`src/rtl/counter_sched.sv`:
```
// counter_sched: round-robin scheduler that lends one shared up-counter to
// N requesters in turn. The granted requester's terminal count is latched at
// grant time; the block pulses done when the counter reaches it, or quietly
// releases the counter if the requester withdraws first. A one-cycle CLEAR
// state with the enable low lets the counter reset before the next grant.
module counter_sched #(
  parameter int N = 4,
  parameter int W = 8
) (
  input  logic           clock,
  input  logic           resetn,
  input  logic [N-1:0]   req,
  input  logic [N*W-1:0] req_tc,
  output logic [N-1:0]   grant,
  output logic [N-1:0]   done,
  output logic           busy,
  output logic           cnt_enable,
  input  logic [W-1:0]   cnt_value
);

  localparam int IW = (N > 1) ? $clog2(N) : 1;

  typedef enum logic [1:0] {
    IDLE  = 2'd0,
    RUN   = 2'd1,
    CLEAR = 2'd2
  } state_t;

  state_t        r_state, w_state_nxt;
  logic [IW-1:0] r_rr_ptr, w_rr_ptr_nxt;
  logic [IW-1:0] r_idx, w_idx_nxt;
  logic [W-1:0]  r_tc, w_tc_nxt;
  logic [N-1:0]  r_grant, w_grant_nxt;
  logic [N-1:0]  r_done, w_done_nxt;
  logic          r_en, w_en_nxt;
  logic [IW-1:0] w_winner;
  logic          w_found;

  // Requester index k positions after ptr, wrapping modulo N.
  function automatic logic [IW-1:0] rr_next(input logic [IW-1:0] ptr, input int k);
    int j;
    j = int'(ptr) + k;
    if (j >= N) j = j - N;
    return IW'(j);
  endfunction

  // Round-robin pick: first active request after the last winner.
  always_comb begin
    w_winner = r_rr_ptr;
    w_found  = 1'b0;
    for (int k = 1; k <= N; k++) begin
      if (!w_found && req[rr_next(r_rr_ptr, k)]) begin
        w_found  = 1'b1;
        w_winner = rr_next(r_rr_ptr, k);
      end
    end
  end

  // Next-state and next-output logic; outputs are registered below.
  always_comb begin
    w_state_nxt  = r_state;
    w_rr_ptr_nxt = r_rr_ptr;
    w_idx_nxt    = r_idx;
    w_tc_nxt     = r_tc;
    w_grant_nxt  = r_grant;
    w_done_nxt   = '0;
    w_en_nxt     = r_en;
    case (r_state)
      IDLE: begin
        w_grant_nxt = '0;
        w_en_nxt    = 1'b0;
        if (w_found) begin
          w_idx_nxt    = w_winner;
          w_tc_nxt     = req_tc[w_winner*W +: W];
          w_rr_ptr_nxt = w_winner;
          w_grant_nxt  = N'(1) << w_winner;
          w_en_nxt     = 1'b1;
          w_state_nxt  = RUN;
        end
      end
      RUN: begin
        // Completion takes priority over a simultaneous withdrawal.
        if (cnt_value == r_tc) begin
          w_done_nxt[r_idx] = 1'b1;
          w_grant_nxt       = '0;
          w_en_nxt          = 1'b0;
          w_state_nxt       = CLEAR;
        end else if (!req[r_idx]) begin
          w_grant_nxt = '0;
          w_en_nxt    = 1'b0;
          w_state_nxt = CLEAR;
        end
      end
      CLEAR: begin
        w_grant_nxt = '0;
        w_en_nxt    = 1'b0;
        w_state_nxt = IDLE;
      end
      default: begin
        w_grant_nxt = '0;
        w_en_nxt    = 1'b0;
        w_state_nxt = IDLE;
      end
    endcase
  end

  // State, latched grant context and registered outputs.
  always_ff @(posedge clock or negedge resetn) begin
    if (!resetn) begin
      r_state  <= IDLE;
      r_rr_ptr <= IW'(N - 1);
      r_idx    <= '0;
      r_tc     <= '0;
      r_grant  <= '0;
      r_done   <= '0;
      r_en     <= 1'b0;
    end else begin
      r_state  <= w_state_nxt;
      r_rr_ptr <= w_rr_ptr_nxt;
      r_idx    <= w_idx_nxt;
      r_tc     <= w_tc_nxt;
      r_grant  <= w_grant_nxt;
      r_done   <= w_done_nxt;
      r_en     <= w_en_nxt;
    end
  end

  assign grant      = r_grant;
  assign done       = r_done;
  assign cnt_enable = r_en;
  assign busy       = (r_state != IDLE);

endmodule

```
`config.mk`:
```
export PLATFORM = ihp-sg13g2
export DESIGN_NAME = counter_sched
export DESIGN_NICKNAME = d
export VERILOG_FILES = /design/src/rtl/counter_sched.sv
export SDC_FILE = /design/constraint.sdc
export NUM_CORES = 1
export LEC_CHECK = 0
export BUFFER_PORTS_ARGS = -buffer_cell sg13g2_buf_2
export CAP_MARGIN = 20
export CORE_MARGIN = 30
export CORE_UTILIZATION = 46
export CTS_CLUSTER_DIAMETER = 150
export DETAILED_ROUTE_END_ITERATION = 8
export GPL_TIMING_DRIVEN = 0
export PLACE_DENSITY = 0.87
export SYNTH_ARGS = -nofsm -noshare
export SYNTH_HDL_FRONTEND = slang
export SYNTH_SLANG_ARGS = --single-unit
```
`constraint.sdc`:
```
create_clock -name clock -period 1.48 [get_ports clock]
set_clock_uncertainty 0.2 [all_clocks]
set_input_delay 0.222 -clock clock [delete_from_list [all_inputs] [get_ports clock]]
set_output_delay 0.222 -clock clock [all_outputs]
set_load 0.02 [all_outputs]
```
==> results.txt, run 1 <==
Across all layers, the routed design uses 1367 vias. For this design the top-level I/O count stands at 56. The final setup violation count is 1, and the latest clock arrival within the worst-skew pair is 0.20 ns. The tools report the finished layout cell area as 3368 µm².

The logs give 23 for the number of sinks driven by the clock tree and 1 for the count of synthesis-stage warnings from yosys. The analysis attributes to cell leakage a power of 138.3 nW. Library cell with the largest summed area after synthesis: sg13g2_dfrbpq_1.

The worst hold slack is 0.05527 ns, and the width of the die is 133.4 µm. The register bit count reported by yosys was 23. The flow ran to the end, but the final reports show violations. The flow inserted 0 tap cells. The largest net degree at the start of global routing is 9, and the detailed placer's ending HPWL is 5.290 mm. For this design the total switching power over the nets is 0.8565 mW. After clock tree synthesis, the clock-pin slew on the worst setup and hold paths is 0.05 ns. Counting every net in the synthesized netlist gives 186. Vertical die dimension: 133.4 µm. At the worst endpoint, the required time is 1.34 ns. For the final routed database, the setup TNS stands at -0.003498 ns. The cell sitting at the root of the clock tree is a sg13g2_buf_4.

TritonCTS built the clock tree. The sequential area share after synthesis came out at 0.4554. Among all flip-flop cells after synthesis, the most frequent one is sg13g2_dfrbpq_1. Combinational share of power: 0.457. Type of the most critical hold path: in2reg. Category of the worst setup path capture point: a flop. During placement, the flow inserted port buffers numbering 55. For the total CTS buffers, the log shows 5.

The net switching share of the total power was 0.2969; the number of DRC violations after detailed-routing iteration 0 was 85. The run gives 0 as the initial antenna violation count. For this run, the detailed router's first-pass iteration total came to 4.

Relative to the synthesized area, the layout overhead comes to 36.07%. The first global-routing pass estimated 9.979 mm of wire. Synthesis produced 140 cells.

The routed wirelength normalized by instance count was 29.72 µm; the number of max-slew violations in the final report was 0. In the post-synthesis netlist, the biggest area contributors are sg13g2_dfrbpq_1 (46%), sg13g2_a22oi_1 (7.0%), sg13g2_and2_1 (7.0%), sg13g2_a221oi_1 (4.7%), sg13g2_xor2_1 (4.7%). Count of different cell masters after synthesis: 28.

For this run the aggregate overflow at the end of global routing stands at 0. The floorplan step defined a die boundary enclosing 17780 µm². The top-area cell type share of the netlist area is 0.4554. A synthesized cell averages 17.68 µm².

Routability-driven placement finished with a final weighted congestion of 0.5833. The summed instance area of the synthesized netlist was 2475 µm². The checks that failed: negative setup slack.

The relative contribution of the clock network to total power is 0.091. The tools report the part of the total power dissipated in sequential elements as 0.452. The total cell area at the placement stage is 3054 µm², and the via count normalized by instance count is 5.969. The H-tree was split into 2 levels. The logs give 1425 for the via count of the first global-routing pass and 0 for the number of max-cap violations. The worst setup path is launched from a flop. The tools report the critical path data arrival time as 1.34 ns. The tools report the starting density of the core as 0.4723.

Most used standard cell by instance count after synthesis: sg13g2_dfrbpq_1. The run gives 2 as the maximum clock path buffer count. The power density over the cells is 856.5 nW/µm², and the number of placement rows is 19. Excluding fillers, the count of instances in the completed layout stands at 229. Along the worst path, the maximum fanout reaches 8. The setup path with the least slack is of type reg2reg. Timing would allow up to 674.1 MHz.

In this run, placement finished with an instance count of 206. Setup repair after global routing could not meet its margin everywhere. The tools report the max-fanout violation count as 0. The logs give 0 for the remaining antenna violation count after routing and -0.003498 ns for the smallest setup slack after layout.

The proportion of layout cells with a drive suffix above 1 is 0.3668. The repair_antennas step left the layout with diodes totalling 0. In the final design database the tool counted 276 nets.

The tools report the number of hold violations in the final report as 0. The transition at the pin with the smallest max-transition slack is 0.2637 ns. For the number of buffers inserted by hold repair at cts, the log shows 0.

The total area inside the core boundary comes to 5240 µm². The logs give 6.806 mm for the total wire length and 0.8948 for the relative slew slack. The worst path in the final design needs a cycle of 1.483 ns, including I/O delays and setup. The cell internal power dissipation is 2.028 mW, and the final routed DRC violation total is 0. Across the VDD grid, the largest voltage drop is 8399 µV. The tools report the overall power after layout as 2.884 mW. In the synthesized netlist, the cells that appear most often are sg13g2_dfrbpq_1 (23), sg13g2_and2_1 (19), sg13g2_a22oi_1 (16). The final period utilization was 1.002; the combined global-route utilization of all metal layers was 0.05196.
layout make-up:
| cell class | instances | area, µm² |
|---|---|---|
| fillers | 284 | 1872 |
| multi-input cells | 110 | 1214 |
| plain buffers | 7 | 139.7 |
| flip-flops and latches | 23 | 1129 |
| repair buffers | 83 | 807.4 |
| clock inverters | 1 | 5.443 |
| clock buffers | 5 | 72.58 |
metal layers:
metal   GRT usage  vias up  wire, µm
Metal5          0        -         0
Metal4          0        0       143
Metal3    0.09229       27      3308
Metal2     0.1177      629      3355
Metal1          -      711         -
worst max-delay path, stage by stage (launching register included):
cell             delay (ns)
sg13g2_dfrbpq_2        0.21
sg13g2_mux2_1          0.17
sg13g2_nand2_2         0.05
sg13g2_buf_8           0.07
sg13g2_nand3b_1        0.11
sg13g2_buf_8           0.11
sg13g2_buf_16          0.07
sg13g2_buf_16          0.07
sg13g2_buf_16          0.07
sg13g2_a22oi_1         0.11
sg13g2_a221oi_1        0.10
flip-flops by register name, indices dropped and copies added, names as in the netlist:
signal	count
done	4
cnt_enable	1
r_rr_ptr	2
r_state	2
r_tc	8
grant	4
r_idx	2
repair_timing:
item | CTS | global route
pin swaps | 3 | 11
setup buffers | 12 | 7
endpoints found under the hold margin | 0 | 0
cloned | 0 | 0
endpoints found under the setup margin | 11 | 7
resized for setup | 13 | 5
final timing paths:
path,endpoint,slack (ns),cells after the start,from
min in group asynchronous,grant[2],0.24,2,resetn
worst max register to register,r_tc[2],-0.003,10,r_rr_ptr[1]
worst min register to register,grant[0],0.09,2,grant[0]
max in group asynchronous,r_tc[4],0.78,2,resetn
worst max-delay path,r_tc[2],-0.003,10,r_rr_ptr[1]
worst min-delay path,r_tc[1],0.06,3,req_tc[9]
logic make-up after synthesis:
group	synth area share
simple gates	0.2361
buf+inv	0.05647
flops	0.4554
mux	0.02273
xor+xnor	0.04693
compound gates	0.1824
power groups by stage:
stage,registers [mW],logic (mW),clock network [mW]
2_1_floorplan,1.33,0.738,0
3_3_place_gp,1.31,1.01,0
3_5_place_dp,1.32,1.08,0
4_1_cts,1.30,1.27,0.263
5_1_grt,1.32,1.43,0.287
6_report,1.30,1.32,0.262
through the flow:
step / util / setup slack, ns
5_1_grt: 0.6427 / -0.06253
4_1_cts: 0.6333 / 0.0008431
3_5_place_dp: 0.5828 / -0.5010
3_3_place_gp: 0.5675 / 0.08073
6_report: 0.6427 / -0.003498
2_1_floorplan: - / 0.2127
layout by cell type, fill, tap and decap left out:
cell             instances
sg13g2_buf_2            60
sg13g2_dfrbpq_1         22
sg13g2_buf_1            21
sg13g2_and2_1           19
sg13g2_a22oi_1          16
sg13g2_nor2_1           10
sg13g2_xor2_1            8
sg13g2_nand2_1           8
sg13g2_buf_4             8
sg13g2_a221oi_1          8
sg13g2_o21ai_1           6
sg13g2_or2_1             4
sg13g2_nor2b_1           4
sg13g2_a21o_1            4
sg13g2_nor4_2            3
sg13g2_and3_1            3
sg13g2_a21oi_2           3
sg13g2_buf_8             3
sg13g2_buf_16            3
sg13g2_nand3_1           2
sg13g2_nand2b_1          2
sg13g2_nand3b_1          2
sg13g2_a21oi_1           2
sg13g2_nor2_2            1
sg13g2_nor3_1            1
sg13g2_mux2_1            1
sg13g2_nand2_2           1
sg13g2_nor2b_2           1
sg13g2_mux4_1            1
sg13g2_inv_1             1
sg13g2_dfrbpq_2          1
No activity file was read; power rests on OpenSTA's default activity.
==> inputs of run 2 (changes only) <==
--- a/config.mk
+++ b/config.mk
@@ -18 +18,2 @@
 export SYNTH_SLANG_ARGS = --single-unit
+export TNS_END_PERCENT = 10
==> constraint.sdc (replaced) <==
create_clock -name clock -period 1.48 [get_ports clock]
set_clock_uncertainty 0.2 [all_clocks]
set_input_delay 0.074 -clock clock [delete_from_list [all_inputs] [get_ports clock]]
set_output_delay 0.074 -clock clock [all_outputs]
set_load 0.02 [all_outputs]
==> results.txt, run 2 (same netlist as run 1, synthesis figures left out) <==
The flow ran to the end, but the final reports show violations. The checks that failed: negative setup slack. In the layout the commonest cells are sg13g2_buf_2 (60), sg13g2_dlygate4sd3_1 (30), sg13g2_dfrbpq_1 (22), sg13g2_buf_1 (22), sg13g2_and2_1 (19).

The final period utilization was 1.004. Based on the critical path, the design can be clocked at up to 673.1 MHz. In the routed layout, each cell is associated on average with a via count of 5.907.

Number of iterations in the first detailed-routing pass: 4. The run gives 0 as the number of hold violations in the final report. CTS built an H-tree with a depth of 2. Summed over all failing endpoints, the final setup total negative slack is -0.005730 ns.

The port buffer count works out to 55. The tools report the initial antenna violation count as 0. The smallest setup slack after layout came out at -0.005730 ns. In this run the remaining antenna-violating nets after routing total 0. The combined global-route utilization of all metal layers was 0.05967. Setup repair after global routing could not meet its margin everywhere. The area of the core region was 5240 µm².

The global-route wire length before repair is 11.46 mm, and the well-tap cell count is 0. The critical path is of the reg2reg type. The largest fanout on the critical path came out at 7. In this run the static leakage power is 123.2 nW. The max-fanout violation count is 0, and the power density over the cells is 765.2 nW/µm². The clock root buffer master was sg13g2_buf_4. The clock slew seen by the registers of the worst setup and hold paths is 0.05 ns, and the number of flip-flops in the largest register is 8.

The synthesis-to-layout area growth was 55.57%. The logs give 1.34 ns for the critical path data arrival time and 19 for the number of placement rows. Instance count along the most critical hold path: 4. Summed over all nets, wire length on Metal4 after detailed routing comes to 523 µm.

In this run the most critical hold path is launched from req_tc[2]. The final layout contains routed wiring with a total length of 7.901 mm. The proportion of layout cells with a drive suffix above 1 was 0.3205; the data required time of the worst path was 1.34 ns. The number of sinks driven by the clock tree is 23. The time the final worst path needs with I/O delays and setup was 1.486 ns; the latest clock arrival within the worst-skew pair was 0.19 ns.

The highest routing layer actually used was Metal4. The total overflow left after global routing is 0. Relative slew slack: 0.8977. The tools report the via count of the first global-routing pass as 1593. The number of DRC violations after detailed-routing iteration 0 was 95; the overall power after layout was 2.946 mW.

TritonCTS built the clock tree. The worst hold path terminates at r_tc[2]. 56 I/O pins were placed. The run gives 259 as the number of cells in the finished layout apart from fillers. The library cell used most frequently in the layout, excluding fill and tap cells, is sg13g2_buf_2. The logs give 1 for the final setup violation count and 17780 µm² for the die area.

The layout has 228 filler cells. In this run the vertical extent of the chip is 133.4 µm. The starting density of the core came out at 0.4723. The number of antenna diodes in the final layout is 0. At the end of routability-driven placement, the weighted congestion stood at 0.5833.

The tools report the detailed placer's ending HPWL as 5.290 mm. At the end of the flow, the number of nets in the layout was 306. The width of the die was 133.4 µm. The tools report the nature of the critical path startpoint as a flop. r_tc holds more flip-flops than any other register. The tool flagged a number of max-cap violations equal to 0.

Across all register-to-register paths, the minimum setup slack is -0.006 ns. The length of routed wiring on Metal2 was 3.940 mm. The tools report the worst reg2reg path endpoint as r_tc[2]. After detailed routing, the number of remaining DRC violations is 0. The largest net degree at the start of global routing is 9, and the transition at the pin with the smallest max-transition slack is 0.2566 ns.

Once placement completed, the tool counted placed cells totaling 206. Measured in cells, the most critical reg-to-reg path has a length of 10. Dividing the detail-routed wire length by the instance count gives 30.51 µm. The run gives 0 as the number of max-slew violations in the final report.

Buffers inserted during clock tree synthesis total 5. The tightest min-delay check is of the in2reg type. The maximum clock path buffer count is 2.

The startpoint identified for the worst register-to-register timing path is r_rr_ptr[1]. In the detailed route, the total length drawn on Metal3 is 3.437 mm. The run gives 1530 as the via count.

The worst-case IR drop observed on VDD is 7767 µV. The worst setup path is captured at a flop.
[run 2: layout make-up]
cell class	count	area (µm²)	area share
sequential	23	1129	0.2931
multi-input combinational	110	1214	0.3153
buffer	7	139.7	0.03629
timing repair buffer	113	1290	0.3351
clock inverter	1	5.443	0.001414
clock buffer	5	72.58	0.01885
[run 2: worst max path at each step]
| stage | start | endpoint | depth (start not counted) |
|---|---|---|---|
| 5_1_grt | r_rr_ptr[1] | r_tc[2] | 10 |
| 3_3_place_gp | r_rr_ptr[1] | r_tc[1] | 7 |
| 2_1_floorplan | r_rr_ptr[1] | r_tc[0] | 7 |
| 3_5_place_dp | r_rr_ptr[1] | r_tc[5] | 10 |
| 6_report | r_rr_ptr[1] | r_tc[2] | 10 |
| 4_1_cts | r_rr_ptr[1] | r_tc[2] | 10 |
[run 2: timing repair]
| item | in CTS | in global routing |
|---|---|---|
| pin swaps | 3 | 7 |
| resized for setup | 13 | 3 |
| hold endpoints to repair | 8 | 0 |
| hold buffers | 30 | 0 |
| setup buffers | 12 | 7 |
| setup endpoints to repair | 11 | 8 |
[run 2: worst max-delay path, cell delays in order, from the launching register on]
cell,delay (ns)
sg13g2_dfrbpq_2,0.21
sg13g2_mux2_1,0.17
sg13g2_nand2_2,0.05
sg13g2_buf_8,0.07
sg13g2_nand3b_1,0.11
sg13g2_buf_8,0.11
sg13g2_buf_16,0.07
sg13g2_buf_16,0.07
sg13g2_buf_16,0.07
sg13g2_a22oi_1,0.10
sg13g2_a221oi_1,0.10
[run 2: where the power goes]
| part | total [mW] | internal, mW | switching [mW] |
|---|---|---|---|
| combinational | 1.38 | 0.746 | 0.636 |
| sequential | 1.30 | 1.19 | 0.112 |
| clock | 0.259 | 0.127 | 0.133 |
| total | 2.95 | 2.07 | 0.881 |
[run 2: stage by stage]
| stage | utilization | cell area (µm²) | setup WS (ns) | hold WS, ns |
|---|---|---|---|---|
| after floorplan | - | 2475 | 0.2127 | -0.02899 |
| after global placement | 0.5675 | 2974 | 0.09080 | 0.07542 |
| after detailed placement | 0.5828 | 3054 | -0.4771 | 0.07707 |
| after CTS | 0.7268 | 3808 | 0.0008431 | 0.01323 |
| after global routing | 0.7348 | 3850 | -0.06213 | 0.01725 |
| final | 0.7348 | 3850 | -0.005730 | 0.01766 |
[run 2: per-layer routing]
layer	track usage	up-vias
Metal1	-	771
Metal2	0.1400	682
Metal3	0.09768	77
Metal4	0.005965	0
Metal5	0	-
==> inputs of run 3 (changes only) <==
- CELL_PAD_IN_SITES_DETAIL_PLACEMENT: unset -> 1
- CELL_PAD_IN_SITES_GLOBAL_PLACEMENT: unset -> 2
- CORE_UTILIZATION: 46 -> 32
- PLACE_DENSITY: 0.87 -> 0.93
==> results.txt, run 3 (same netlist as run 1, synthesis figures left out) <==
For the detailed placer's ending HPWL, the log shows 5.857 mm. Total wire length: 8.826 mm. The proportion of layout cells with a drive suffix above 1 was 0.3282; the global-route wire length before repair was 12.88 mm. For the relative contribution of the clock network to total power, the log shows 0.089.

Critical-path cell with the highest stage delay: sg13g2_dfrbpq_2. Worst reg2reg path endpoint: r_tc[0]. TritonCTS built the clock tree. The die is 147.9 µm wide.

In the layout the commonest cells are sg13g2_buf_2 (63), sg13g2_dlygate4sd3_1 (32), sg13g2_dfrbpq_1 (22). The combined global-route utilization of all metal layers was 0.05438; the post-layout utilization of the core was 0.5129. For the final weighted congestion in routability-driven placement, the log shows 0.5842. Derived from the worst setup path, the maximum achievable clock frequency is 668.7 MHz.

The final reports fail on negative setup slack. Clock tree synthesis inserted a total of 5 buffers. The most common cell after layout, fill and taps aside is sg13g2_buf_2. Cell internal power dissipation: 2.073 mW.

For the final routed database, the setup TNS stands at -0.01542 ns. The area used by multi-input combinational logic is 1214 µm², and the routed wirelength normalized by instance count is 33.69 µm. Max-cap violations in this run came to 0.

The floorplan step set the die height to 147.9 µm. Summed over all nets, the switching power comes to 0.9101 mW. By startpoint and endpoint, the worst setup path is classified as reg2reg. Summed over all layers, the global routing overflow is 0. The final routed DRC violation total came out at 0. Counting flops per register, the top entry is r_tc.

In this design, the critical path's most frequently occurring cell is sg13g2_buf_16. For the finished layout, the period the worst path requires is 1.495 ns. Setup repair after global routing could not meet its margin everywhere.

For the final setup violation count, the log shows 1. STA classifies the critical path endpoint as a flop. The net switching share of the total power was 0.3051; the clock slew seen by the registers of the worst setup and hold paths was 0.05 ns. The worst register-to-register path has a setup slack of -0.02 ns.

The run gives 0.474 as the combinational share of power. The flow ran to the end, but the final reports show violations. In the final design database the tool counted 309 nets. The smallest setup slack after layout is -0.01542 ns, and the number of iterations in the first detailed-routing pass is 4. The final period utilization is 1.010. The signal on the critical path passes through mux2_1, nand2_2, buf_8, nand3b_1, buf_8, buf_16, buf_16, buf_16, a22oi_1, a221oi_1.

The total inserted antenna cells is 0. The logs give 9737 µV for the maximum ir drop on the vdd rail and 3896 µm² for the finished layout cell area. For the worst-skew pair, the clock arrives at the later sink with an insertion delay of 0.20 ns.

Relative to the synthesized area, the layout overhead comes to 57.40%. The logs give 0 for the number of max-slew violations in the final report and 23 for the number of sinks driven by the clock tree. The area taken by flip-flops and latches was 1129 µm²; the well-tap cell count was 0. Hold path startpoint: req_tc[3]. Entering global routing, the biggest net connects 9 pins. Instance count along the most critical hold path: 4.

In the routed layout, each cell is associated on average with a via count of 6.092. Buffers placed on the I/O ports in this run total 55. The max-fanout violation count was 0.

The initial antenna violation count is 0, and the number of hold violations in the final report is 0. The transition at the pin with the smallest max-transition slack is 0.2721 ns. The tools report the static leakage power as 240.2 nW. The register with the most flip-flops in the layout has 8 of them. The tools report the area of the core region as 7595 µm².

The worst register-to-register path begins at r_rr_ptr[1]. CTS placed an instance of sg13g2_buf_4 at the clock tree root. Of all nets on the critical path, the largest fanout is 7. For the worst setup path, the data required time is 1.34 ns.

The via count was 1596. Once detail routing completed, the nets flagged for antenna violations numbered 0. The part of the total power dissipated in sequential elements came out at 0.437. The detailed router finished its first iteration with 85 violations. The number of inserted filler cells in the final layout is 515, and the number of top-level design ports is 56.

The maximum clock path buffer count came out at 2. The run gives 0.3258 as the starting density of the core. In this run the cell area measured after placement is 3061 µm². For this run, the slowest stage of the critical path takes 0.21 ns.

In this run the worst hold path is classified as in2reg. The floorplan has 23 rows. The logic depth of the worst register-to-register path was 10. STA classifies the critical path startpoint as a flop.

Via count of the first global-routing pass: 1698. The tools report the relative slew slack as 0.8915. The critical path data arrival time was 1.36 ns; the H-tree depth reported by CTS was 2. For this design the ratio of total power to cell area is 765.7 nW/µm².

The floorplan step defined a die boundary enclosing 21890 µm². Destination of the worst hold path: r_tc[3].
run 3: area by class of cell:
| cell class | count | area share |
|---|---|---|
| clock buffers | 5 | 0.01863 |
| multi-input cells | 110 | 0.3116 |
| flip-flops and latches | 23 | 0.2897 |
| repair buffers | 116 | 0.3428 |
| clock inverters | 1 | 0.001397 |
| plain buffers | 7 | 0.03586 |
run 3: per-stage QoR:
| stage | power, mW | setup WS [ns] | std cells | hold slack (ns) |
|---|---|---|---|---|
| after detailed placement | 2.423 | -0.4962 | 207 | 0.07874 |
| final | 2.983 | -0.01542 | 262 | 0.01878 |
| after global routing | 3.130 | -0.09288 | 262 | 0.006796 |
| after CTS | 2.910 | 0.001629 | 255 | 0.005505 |
| after global placement | 2.349 | 0.06156 | 195 | 0.07400 |
| after floorplan | 2.063 | 0.2127 | 140 | -0.02899 |
run 3: critical path, delay by kind of cell, from the launching register on:
family / cells / cell delay [ns]
buffers and inverters: 5 / 0.40
AO/OA/AOI/OAI: 2 / 0.22
flip-flops: 1 / 0.21
multiplexers: 1 / 0.17
AND/OR/NAND/NOR: 2 / 0.16
run 3: timing repair:
action | 4_1_cts | 5_1_grt
gates resized for setup | 13 | 5
pin swaps | 3 | 6
hold buffers | 32 | 0
setup buffers | 10 | 7
endpoints found under the hold margin | 9 | 0
endpoints found under the setup margin | 11 | 7
run 3: metal layers:
metal	vias up	track usage	routed length, µm
Metal1	779	-	-
Metal2	772	0.1339	4663
Metal4	0	0.001038	222
Metal5	-	0	0
Metal3	45	0.08750	3940
run 3: power by group through the flow:
stage	sequential, mW	clock (mW)	combinational (mW)
floorplan	1.33	0	0.738
global placement	1.31	0	1.04
detailed placement	1.32	0	1.10
CTS	1.31	0.268	1.34
global route	1.32	0.295	1.51
finish	1.30	0.265	1.41
run 3: worst max-delay path by stage:
stage	from	endpoint	slack (ns)	depth (start not counted)
floorplan	r_rr_ptr[1]	r_tc[0]	0.21	7
global placement	r_rr_ptr[1]	r_tc[0]	0.06	7
detailed placement	r_rr_ptr[1]	r_tc[0]	-0.50	10
CTS	r_rr_ptr[1]	r_tc[0]	0.002	10
global route	r_rr_ptr[1]	r_tc[0]	-0.09	10
finish	r_rr_ptr[1]	r_tc[0]	-0.02	10
